<file path="src/rtl/pkt_rr_arb_mux.sv">
// Packet-aware N:1 round-robin arbitrated mux with a single registered output stage.
// The grant is held for a whole packet, from its first beat through the in_last beat.
module pkt_rr_arb_mux #(
    parameter int unsigned NUM_REQ = 4,
    parameter int unsigned DATA_W  = 32,
    localparam int unsigned SRC_W  = $clog2(NUM_REQ)
) (
    input  logic                        clk,
    input  logic                        rst_b,
    input  logic [NUM_REQ-1:0]          in_valid,
    input  logic [NUM_REQ*DATA_W-1:0]   in_data,
    input  logic [NUM_REQ-1:0]          in_last,
    output logic [NUM_REQ-1:0]          in_ready,
    output logic                        out_valid,
    output logic [DATA_W-1:0]           out_data,
    output logic                        out_last,
    output logic [SRC_W-1:0]            out_src,
    input  logic                        out_ready
);

    typedef enum logic {
        IDLE,
        LOCKED
    } state_e;

    state_e             state_q, state_d;
    logic [SRC_W-1:0]   rr_ptr_q, rr_ptr_d;
    logic [SRC_W-1:0]   lock_id_q, lock_id_d;
    logic [SRC_W-1:0]   sel;
    logic               have_sel;
    logic               can_acc;
    logic               accept;

    logic               out_valid_q;
    logic [DATA_W-1:0]  out_data_q;
    logic               out_last_q;
    logic [SRC_W-1:0]   out_src_q;

    assign can_acc = !out_valid_q || out_ready;

    // Scan runs from the farthest slot back to rr_ptr+1 so the nearest valid requestor wins last.
    always_comb begin : arb
        int unsigned idx;
        idx      = 0;
        sel      = lock_id_q;
        have_sel = 1'b1;
        if (state_q == IDLE) begin
            sel      = '0;
            have_sel = 1'b0;
            for (int unsigned k = NUM_REQ; k >= 1; k--) begin
                idx = (int'(rr_ptr_q) + k) % NUM_REQ;
                if (in_valid[idx[SRC_W-1:0]]) begin
                    sel      = idx[SRC_W-1:0];
                    have_sel = 1'b1;
                end
            end
        end
    end

    always_comb begin
        in_ready = '0;
        if (rst_b && can_acc && have_sel) begin
            in_ready[sel] = 1'b1;
        end
    end

    assign accept = in_ready[sel] & in_valid[sel];

    always_comb begin
        state_d   = state_q;
        rr_ptr_d  = rr_ptr_q;
        lock_id_d = lock_id_q;
        if (accept) begin
            unique case (state_q)
                IDLE: begin
                    rr_ptr_d = sel;
                    if (!in_last[sel]) begin
                        state_d   = LOCKED;
                        lock_id_d = sel;
                    end
                end
                LOCKED: begin
                    if (in_last[sel]) begin
                        state_d = IDLE;
                    end
                end
                default: state_d = IDLE;
            endcase
        end
    end

    always_ff @(posedge clk or negedge rst_b) begin
        if (!rst_b) begin
            state_q   <= IDLE;
            rr_ptr_q  <= SRC_W'(NUM_REQ - 1);
            lock_id_q <= '0;
        end else begin
            state_q   <= state_d;
            rr_ptr_q  <= rr_ptr_d;
            lock_id_q <= lock_id_d;
        end
    end

    always_ff @(posedge clk or negedge rst_b) begin
        if (!rst_b) begin
            out_valid_q <= 1'b0;
            out_data_q  <= '0;
            out_last_q  <= 1'b0;
            out_src_q   <= '0;
        end else if (accept) begin
            out_valid_q <= 1'b1;
            out_data_q  <= in_data[sel*DATA_W +: DATA_W];
            out_last_q  <= in_last[sel];
            out_src_q   <= sel;
        end else if (out_ready) begin
            out_valid_q <= 1'b0;
        end
    end

    assign out_valid = out_valid_q;
    assign out_data  = out_data_q;
    assign out_last  = out_last_q;
    assign out_src   = out_src_q;

endmodule

</file>
<file path="config.mk">
export PLATFORM = ihp-sg13g2
export DESIGN_NAME = pkt_rr_arb_mux
export DESIGN_NICKNAME = d
export VERILOG_FILES = /design/src/rtl/pkt_rr_arb_mux.sv
export SDC_FILE = /design/constraint.sdc
export NUM_CORES = 1
export LEC_CHECK = 0
export BUFFER_PORTS_ARGS = -buffer_cell sg13g2_buf_4
export CAP_MARGIN = 10
export CORE_MARGIN = 25
export CORE_UTILIZATION = 50
export CTS_BUF_LIST = sg13g2_buf_4 sg13g2_buf_8
export CTS_CLUSTER_SIZE = 5
export DETAILED_ROUTE_END_ITERATION = 10
export PLACE_DENSITY = 0.86
export SLEW_MARGIN = 20
export SYNTH_ARGS = -nofsm -noshare
export SYNTH_HDL_FRONTEND = slang
export SYNTH_SLANG_ARGS = --single-unit
</file>
<file path="constraint.sdc">
create_clock -name clk -period 2.4 [get_ports clk]
set_input_delay 0.48 -clock clk [delete_from_list [all_inputs] [get_ports clk]]
set_output_delay 0.48 -clock clk [all_outputs]
set_load 0.02 [all_outputs]
</file>
==> qor.txt, run 1 <==
Fmax - 0.5191 GHz
Yosys reg bits - 41
Post-synth top area share - 0.3766
P_leak - 0.2009 uW
CTS tree - done
Distinct cells, synth - 27
Vias - 3583
Outcome - finished, final reports clean
Post-route ant nets - 0
Worst hold path type - flop to flop
RSZ-0062 raised after global routing - false
Die ar. - 0.02350 sq mm
Period utilization - 0.8026
Cell taking the most area after synthesis - dfrbpq_1
RD Place Congestion - 0.5990
Core area - 0.01010 sq mm
Critical path arrival - 1450 ps
Vias per inst - 6.387
IO Port Bufs - 178
Max_cap viols - 0
Final setup TNS - 0 ps
Tapcells - 0
Nets - 695
WHS - 295.3 ps
I/O Pins - 179
DRC viols - 0
Multi-input logic area - 0.002796 sq mm
GRT overflow - 0
Hold Buf Count CTS - 0
Initial DRC count - 362
Crit-path max FO - 7
R2r setup slk - 720 ps
Worst relative slew slack - 0.8576
Pins over their fanout limit - 0
Number of global-route vias before repair - 3676
Final WS setup - 473.7 ps
# diodes - 0
Fin. Hold Viols - 0
Required time of the critical path - 1920 ps
Synth top area cells - dfrbpq_1 (38%), a22oi_1 (13%), a221oi_1 (10%)
H-tree Lvls - 3
CTS Buf Count - 9
Clk_skew - 6.834 ps
Final slew viol count - 0
Mapped Cells - 344
Worst reg2reg path depth - 9
Non-filler cells, final - 561
Setup repair bufs after CTS - 0
Reg2reg start - rr_ptr_q[0]
Starting Density - 0.5286
Placed Instances - 545
Syn-to-layout area delta - 50.56%
Post-synthesis sequential area ratio - 0.3766
Worst Setup Start Kind - input port
Synthesized net count - 483
Post-Synthesis Cell Area - 0.005336 sq mm
Synthesized area per cell - 15.51 sq um
Final-report setup violation count - 0
Post-DR wirelength/cell - 32.56 um
# fillers - 432
Largest net degree at the start of global routing - 9
Worst r2r dst - out_data[24]
Post_cts resized - 0
Cell Rows - 26
Worst hold path endpoint - out_src[0]
WL final - 18.26 mm
Total power - 4069 uW
Clk root buf - buf_4
Ratio of cells with drive above 1 in the final layout - 0.3422
Hold_sp - out_src[0]
Maximum root-to-sink buffer count - 2
Initial antenna violation count - 0
Clock transition at path regs - 40 ps
Crit path kind - input port to output pin
Cell Pwr Density - 506.5 mW/mm^2
Die width - 153.3 um
First-pass GRT wire length - 27.30 mm
Skew-Pair Late Insertion Delay - 230 ps
Kind of end point of the critical path - output pin
Die Y - 153.3 um
Slew at the pin with the worst max-slew slack - 357.1 ps
Clock sinks - 41
DP Worst Slack - 439.0 ps
Min Tclk post-route - 1926 ps
1st-pass router iterations - 6
Hpwl dp - 15.75 mm
Register area - 0.002009 sq mm
Gr usage total - 0.1044
Synth warn - 1
IR drop worst, VDD - 0.005428 V
Hold path depth - 2
cell usage in the layout (no fill, tap or decap), drive strengths merged, types with 4 or more instances in the layout:
master,netlist,final
and2,36,36
mux2,4,4
nand2,48,48
a221oi,37,37
a21o,34,34
inv,5,12
dfrbpq,41,41
a21oi,7,7
nor2,7,7
a22oi,65,65
o21ai,11,11
buf,37,247
synth_stat cells (all sizes together):
master	count
nand2b	3
mux2	4
dfrbpq	41
nand3	2
and4	1
a21oi	7
a21o	34
nand2	48
nor2b	1
a22oi	65
nor3	1
mux4	1
nor2	7
and2	36
or2	2
a221oi	37
inv	5
buf	37
o21ai	11
and3	1
flip-flops by register name (all words and copies together), names as in the netlist:
register,count
out_src,2
out_last,1
out_data,32
state_q,1
rr_ptr_q,2
lock_id_q,2
out_valid,1
critical path, stage by stage:
cell and delay, ps:
buf_4 70, inv_1 60, a221oi_1 180, o21ai_1 230, and2_1 200, nor2_1 100, buf_4 120
final cells by class:
class | instances | share of cell area
inverters | 5 | 0.003388
clock buffers | 9 | 0.01626
clock inverters | 7 | 0.004743
repair buffers | 238 | 0.3776
flip-flops and latches | 41 | 0.2500
multi-input cells | 261 | 0.3480
report_power, final:
group          internal (uW)  switching (uW)
logic                   1010            1220
registers               1390             138
clock network            147             165
total                   2540            1520
through the flow:
step / util / cell area (sq um)
floorplan: - / 5336
global placement: 0.7791 / 7865
detailed placement: 0.7791 / 7865
CTS: 0.7958 / 8034
global route: 0.7958 / 8034
finish: 0.7958 / 8034
cells by family (layout without fill, tap and decap cells):
family          after synthesis  in the layout  synth area share
compound gates              154            154            0.3458
buf+inv                      42            259           0.09967
flops                        41             41            0.3766
mux                           5              5           0.02075
simple gates                102            102            0.1572
routing by layer:
layer / GRT usage / wire length, um / up-vias
Metal5: 0 / 25 / -
Metal4: 0.003643 / 743 / 2
Metal3: 0.1717 / 8559 / 138
Metal2: 0.2514 / 8935 / 1668
Metal1: - / - / 1775
worst max path at each step:
stage                      from  depth (start not counted)      endpoint
floorplan           in_valid[0]                          7   in_ready[2]
global placement    in_valid[2]                          9  out_data[12]
detailed placement  in_valid[2]                          9  out_data[29]
CTS                 in_valid[2]                          7   in_ready[2]
global route        in_valid[2]                          7   in_ready[2]
finish              in_valid[2]                          7   in_ready[2]
Note: power is estimated with default switching activity, not from simulation.
==> run 2, diff against run 1 <==
--- a/config.mk
+++ b/config.mk
@@ -8,11 +8,11 @@
 export BUFFER_PORTS_ARGS = -buffer_cell sg13g2_buf_4
 export CAP_MARGIN = 10
 export CORE_MARGIN = 25
-export CORE_UTILIZATION = 50
+export CORE_UTILIZATION = 48
 export CTS_BUF_LIST = sg13g2_buf_4 sg13g2_buf_8
 export CTS_CLUSTER_SIZE = 5
 export DETAILED_ROUTE_END_ITERATION = 10
-export PLACE_DENSITY = 0.86
+export PLACE_DENSITY = 0.83
 export SLEW_MARGIN = 20
 export SYNTH_ARGS = -nofsm -noshare
 export SYNTH_HDL_FRONTEND = slang
==> constraint.sdc (replaced) <==
create_clock -name clk -period 1.8 [get_ports clk]
set_input_delay 0.36 -clock clk [delete_from_list [all_inputs] [get_ports clk]]
set_output_delay 0.36 -clock clk [all_outputs]
set_load 0.02 [all_outputs]
==> run 2 against run 1 <==
Effect of this change:
- count of clock-buffer cells in the layout unchanged
- largest cell class unchanged
- non-clock buffer count up 12
- highest routed layer unchanged
- largest power group unchanged
- setup slack worse by 300 ps
- worst hold slack better by 4.3 ps
- power up 37%
- final cell count up 2.1%
==> qor.txt, run 2 (synthesis gave the netlist of run 1 again) <==
Crit-path max FO - 8 (+1)
Internal power - 3526 uW (+39%)
RSZ-0062 raised after global routing - false
WL final - 18.03 mm (-1.3%)
DRC viols - 0 (unchanged)
Clk_skew - 3.947 ps (-2.887 ps)
Crit path kind - input port to output pin
Pins over their fanout limit - 0 (unchanged)
Gate power share - 0.559 (+0.010)
Kind of end point of the critical path - output pin
Flop pwr share - 0.367 (-0.008)
P_leak - 0.2309 uW (+15%)
Core area - 0.01068 sq mm (+5.8%)
Cell Rows - 27 (+3.8%)
Hpwl dp - 15.57 mm (-1.1%)
I/O Pins - 179 (unchanged)
Ratio of cells with drive above 1 in the final layout - 0.3665 (+0.02425)
Cell Pwr Density - 677.6 mW/mm^2 (+34%)
IR drop worst, VDD - 0.007282 V (+34%)
First-pass GRT wire length - 26.14 mm (-4.2%)
Worst relative slew slack - 0.9003 (+0.04271)
Commonest cells after routing, fill and taps aside - buf_4 (189), a22oi_1 (65), buf_1 (55)
Reg2reg start - rr_ptr_q[0]
Hold_sp - out_src[1]
NetSw - 2049 uW (+34%)
Final setup TNS - 0 ps (unchanged)
Fin. Hold Viols - 0 (unchanged)
Top sig layer - Metal5
Clk root buf - buf_4
Min Tclk post-route - 1624 ps
Routed length on Metal4 - 742 um (-0.13%)
# diodes - 0 (unchanged)
RD Place Congestion - 0.5930 (-1.0%)
Post-DR wirelength/cell - 31.47 um (-3.3%)
Slew at the pin with the worst max-slew slack - 250.0 ps (-107.1 ps)
Skew-Pair Late Insertion Delay - 230 ps (about the same)
Gr usage total - 0.09838 (-0.006063)
Nets - 707 (+1.7%)
Max_cap viols - 0 (unchanged)
Max reg flops - 32 (unchanged)
Maximum root-to-sink buffer count - 2 (unchanged)
GRT overflow - 0 (unchanged)
Die ar. - 0.02416 sq mm (+2.8%)
Metal2 wire length - 9.500 mm (+6.3%)
Final slew viol count - 0 (unchanged)
Syn-to-layout area delta - 54.20%
Starting Density - 0.4997 (-0.02892)
CP startpoint - in_valid[1]
Worst reg2reg path depth - 8 (-1)
Post-route ant nets - 0 (unchanged)
Worst Setup Start Kind - input port
Clock transition at path regs - 40 ps (about the same)
Tapcells - 0 (unchanged)
Initial antenna violation count - 0 (unchanged)
Outcome - finished, final reports clean
WHS - 299.6 ps (+4.279 ps)
Hold path depth - 2 (unchanged)
CTS Buf Count - 9 (unchanged)
Most common cell after layout, fill and taps aside - buf_4
Largest net degree at the start of global routing - 9 (unchanged)
CTS tree - done
Die width - 155.4 um (+1.4%)
Vias - 3602 (+0.53%)
Vias per inst - 6.286 (-1.6%)
Required time of the critical path - 1440 ps (-480 ps)
Die Y - 155.4 um (+1.4%)
Final-report setup violation count - 0 (unchanged)
Fmax - 0.6157 GHz
Metal3 wire length - 7.779 mm (-9.1%)
H-tree Lvls - 3 (unchanged)
Clock network power share - 0.074 (-0.002)
1st-pass router iterations - 5 (-1)
Worst hold path type - flop to flop
Period utilization - 0.9023
IO Port Bufs - 178 (unchanged)
Hold Buf Count CTS - 0 (unchanged)
Switching share of power - 0.3675 (-0.007129)
Critical path arrival - 1260 ps (-190 ps)
Initial DRC count - 283 (-22%)
Final Util - 0.7705 (-0.02536)
Number of global-route vias before repair - 3541 (-3.7%)
Clock sinks - 41 (unchanged)
[run 2: changes by cell type in the layout (fill, tap and decap cells not counted), sizes merged]
cell,previous run,this run
buf,247,259
[run 2: per-stage QoR]
step,cells,instance area (sq um),worst slack [ps],total power (uW)
after floorplan,344,5336,79.89,4052
after global placement,556,8045,86.12,5045
after detailed placement,556,8045,15.61,5149
after CTS,572,8214,63.70,5564
after global routing,573,8228,35.68,5921
final,573,8228,175.8,5575
[run 2: path summary, 6_finish.rpt]
path	to	slack, ps
setup reg to reg	out_data[20]	250
min in group asynchronous	out_data[29]	340
hold reg to reg	out_src[1]	300
setup / recovery	in_ready[1]	180
max in group asynchronous	state_q	710
hold / removal	out_src[1]	300
[run 2: layout make-up]
type                    count  area (sq um)
clock buffers               9         130.6
clock inverters             7         38.10
fillers                   472          2451
inverters                   5         27.22
multi-input cells         261          2800
flip-flops and latches     41          2012
repair buffers            250          3221
[run 2: power by group through the flow]
stage               registers, uW  logic [uW]  clock network, uW
finish                       2040        3120                414
global route                 2080        3380                465
CTS                          2040        3100                421
detailed placement           2050        3100                  0
global placement             2040        3010                  0
floorplan                    2210        1850                  0
[run 2: worst max-delay path: stages]
cell and delay, ps:
buf_4 70, or2_1 110, a221oi_1 200, buf_1 150, a21oi_2 80, buf_8 100
nand2_1 50, nor2_1 50, buf_4 90
[run 2: per-layer routing]
metal	vias to the layer above	track usage
Metal1	1801	-
Metal2	1659	0.2582
Metal3	140	0.1467
Metal4	2	0.001710
Metal5	-	0
[run 2: timing repair]
action                     in CTS  in global routing
hold endpoints to repair        0                  0
resized for setup               0                  3
setup endpoints to repair       0                  4
setup buffers                   0                  1
==> run 3, diff against run 2 <==
--- a/config.mk
+++ b/config.mk
@@ -7,6 +7,7 @@
 export LEC_CHECK = 0
 export BUFFER_PORTS_ARGS = -buffer_cell sg13g2_buf_4
 export CAP_MARGIN = 10
+export CORE_ASPECT_RATIO = 1.25
 export CORE_MARGIN = 25
 export CORE_UTILIZATION = 48
 export CTS_BUF_LIST = sg13g2_buf_4 sg13g2_buf_8
==> run 3 against run 2 <==
Effect of this change:
- setup slack lost 65 ps
- cell area grew 0.77%
- global-route usage grew 0.63 points
- critical path type unchanged
- power grew 1.4%
- sequential share of layout area shrank 0.19 points
- maximum frequency shrank 3.9%
- critical path depth shrank 1
- combinational power grew 3%
- sequential power is essentially flat
- clock skew grew 0.63 ps
- worst hold slack lost 7.2 ps
- register-to-register slack lost 40 ps
==> qor.txt, run 3 (synthesis gave the netlist of run 1 again) <==
Clock sinks - 41 (unchanged)
Starting Density - 0.5027 (+0.003075)
Hpwl dp - 16.06 mm (+3.1%)
Crit-path most repeated cell - buf_4
Metal3 Track Usage GR - 0.1458 (-0.0009311)
Clock transition at path regs - 50 ps (about the same)
CTS tree - done
Metal2 Use GR - 0.2871 (+0.02894)
Reg2reg start - rr_ptr_q[0]
Critical Path, Cell by Cell - buf_4 -> inv_1 -> a221oi_1 -> o21ai_1 -> buf_2 -> nand2_1 -> nor2_1 -> buf_4
Outcome - finished, final reports clean
RSZ-0062 raised after global routing - false
Final WS setup - 110.5 ps (-65.37 ps)
R2r setup slk - 210 ps (-40 ps)
H-tree Lvls - 3 (unchanged)
Initial antenna violation count - 0 (unchanged)
Clk_skew - 4.581 ps (+0.6346 ps)
Cell Pwr Density - 681.9 mW/mm^2 (+0.64%)
GRT overflow - 0 (unchanged)
Largest net degree at the start of global routing - 9 (unchanged)
Total power - 5654 uW (+1.4%)
Ratio of cells with drive above 1 in the final layout - 0.3643 (-0.002231)
Top Usage Layer GRT - Metal2
Nets - 716 (+1.3%)
Worst relative slew slack - 0.9042 (+0.003873)
Hold_sp - out_src[0]
Max reg flops - 32 (unchanged)
Worst reg2reg path depth - 10 (+2)
DP Worst Slack - 10.28 ps (-5.335 ps)
Die Y - 167.9 um (+8.0%)
First-pass GRT wire length - 27.94 mm (+6.9%)
WL final - 18.60 mm (+3.1%)
CP startpoint - in_valid[2]
Tapcells - 0 (unchanged)
1st-pass router iterations - 4 (-1)
Hold Buf Count CTS - 0 (unchanged)
Cell Rows - 30 (+11%)
CTS Buf Count - 9 (unchanged)
Final slew viol count - 0 (unchanged)
Slowest-stage cell, CP - o21ai_1
Min Tclk post-route - 1690 ps (+65.37 ps)
Routed length on Metal4 - 935 um (+26%)
IO Port Bufs - 178 (unchanged)
Post-DR wirelength/cell - 31.96 um (+1.5%)
Most common cell after layout, fill and taps aside - buf_4
Slowest stage delay, CP - 220 ps (+20 ps)
Post-route ant nets - 0 (unchanged)
Final setup TNS - 0 ps (unchanged)
Metal2 wire length - 10.21 mm (+7.4%)
WHS - 292.4 ps (-7.192 ps)
IR drop worst, VDD - 0.007918 V (+8.7%)
Fin. Hold Viols - 0 (unchanged)
Core area - 0.01061 sq mm (-0.61%)
Worst hold path type - flop to flop
Period utilization - 0.9386 (+0.03632)
Pins over their fanout limit - 0 (unchanged)
Max_cap viols - 0 (unchanged)
# diodes - 0 (unchanged)
Die ar. - 0.02423 sq mm (+0.27%)
Placed Instances - 560 (+0.72%)
Critical Path End - in_ready[1]
Skew-Pair Late Insertion Delay - 230 ps (about the same)
Worst Setup Start Kind - input port
Vias per inst - 6.266 (-0.32%)
P_leak - 0.2210 uW (-4.3%)
Syn-to-layout area delta - 55.39%
Kind of end point of the critical path - output pin
Slew at the pin with the worst max-slew slack - 240.3 ps (-9.710 ps)
Crit path kind - input port to output pin
Die width - 144.3 um (-7.2%)
Initial DRC count - 248 (-12%)
Crit-path max FO - 8 (unchanged)
Number of global-route vias before repair - 3745 (+5.8%)
Commonest cells after routing, fill and taps aside - buf_4 (193), a22oi_1 (65), buf_1 (63)
DRC viols - 0 (unchanged)
I/O Pins - 179 (unchanged)
Clk root buf - buf_4
Worst r2r dst - out_data[16]
Final-report setup violation count - 0 (unchanged)
Vias - 3647 (+1.2%)
Metal3 wire length - 7.459 mm (-4.1%)
Metal4 GRT Util - 0.003748 (+0.002038)
Fmax - 0.5919 GHz (-3.9%)
Gr usage total - 0.1047 (+0.006331)
RD Place Congestion - 0.5763 (-2.8%)
Required time of the critical path - 1440 ps (about the same)
Non-filler cells, final - 582 (+1.6%)
Critical path arrival - 1330 ps (+70 ps)
Maximum root-to-sink buffer count - 2 (unchanged)
run 3: cell count changes in the layout (fill, tap and decap cells not counted), sizes merged:
| cell | previous run | this run |
|---|---|---|
| buf | 259 | 268 |
run 3: final cells by class:
type / instances / area (sq um)
repair buffers: 259 / 3280
multi-input cells: 261 / 2801
clock buffers: 9 / 130.6
inverters: 5 / 29.03
clock inverters: 7 / 38.10
fillers: 479 / 2322
flip-flops and latches: 41 / 2012
run 3: through the flow:
step	area [sq um]	utilization
2_1_floorplan	5336	-
3_3_place_gp	8058	0.7591
3_5_place_dp	8065	0.7598
4_1_cts	8234	0.7757
5_1_grt	8292	0.7812
6_report	8292	0.7812
run 3: worst min path at each step:
stage / to / slack, ps / cells after the start
6_report: out_src[0] / 290 / 2
5_1_grt: out_data[29] / 310 / 1
4_1_cts: out_src[0] / 290 / 2
3_5_place_dp: out_src[0] / 280 / 2
3_3_place_gp: out_src[0] / 280 / 2
2_1_floorplan: rr_ptr_q[1] / 310 / 2
run 3: layer usage:
| metal | up-vias | part of all wire |
|---|---|---|
| Metal5 | - | 0 |
| Metal4 | 0 | 0.050 |
| Metal3 | 130 | 0.40 |
| Metal2 | 1695 | 0.55 |
| Metal1 | 1822 | - |
run 3: worst max-delay path: cells and delay by family:
| family | cells | cell delay (ps) |
|---|---|---|
| and+or+nand+nor | 2 | 220 |
| AOI/OAI and AO/OA | 2 | 320 |
| buffers and inverters | 4 | 420 |
run 3: timing repair:
item | in CTS | in global routing
endpoints found under the setup margin | 0 | 5
setup buffers | 0 | 6
gates resized for setup | 0 | 6
run 3: where the power goes:
| group | switching (uW) | total, uW | internal, uW |
|---|---|---|---|
| clock network | 226 | 421 | 196 |
| registers | 184 | 2040 | 1850 |
| logic | 1680 | 3200 | 1520 |
| total | 2090 | 5650 | 3570 |
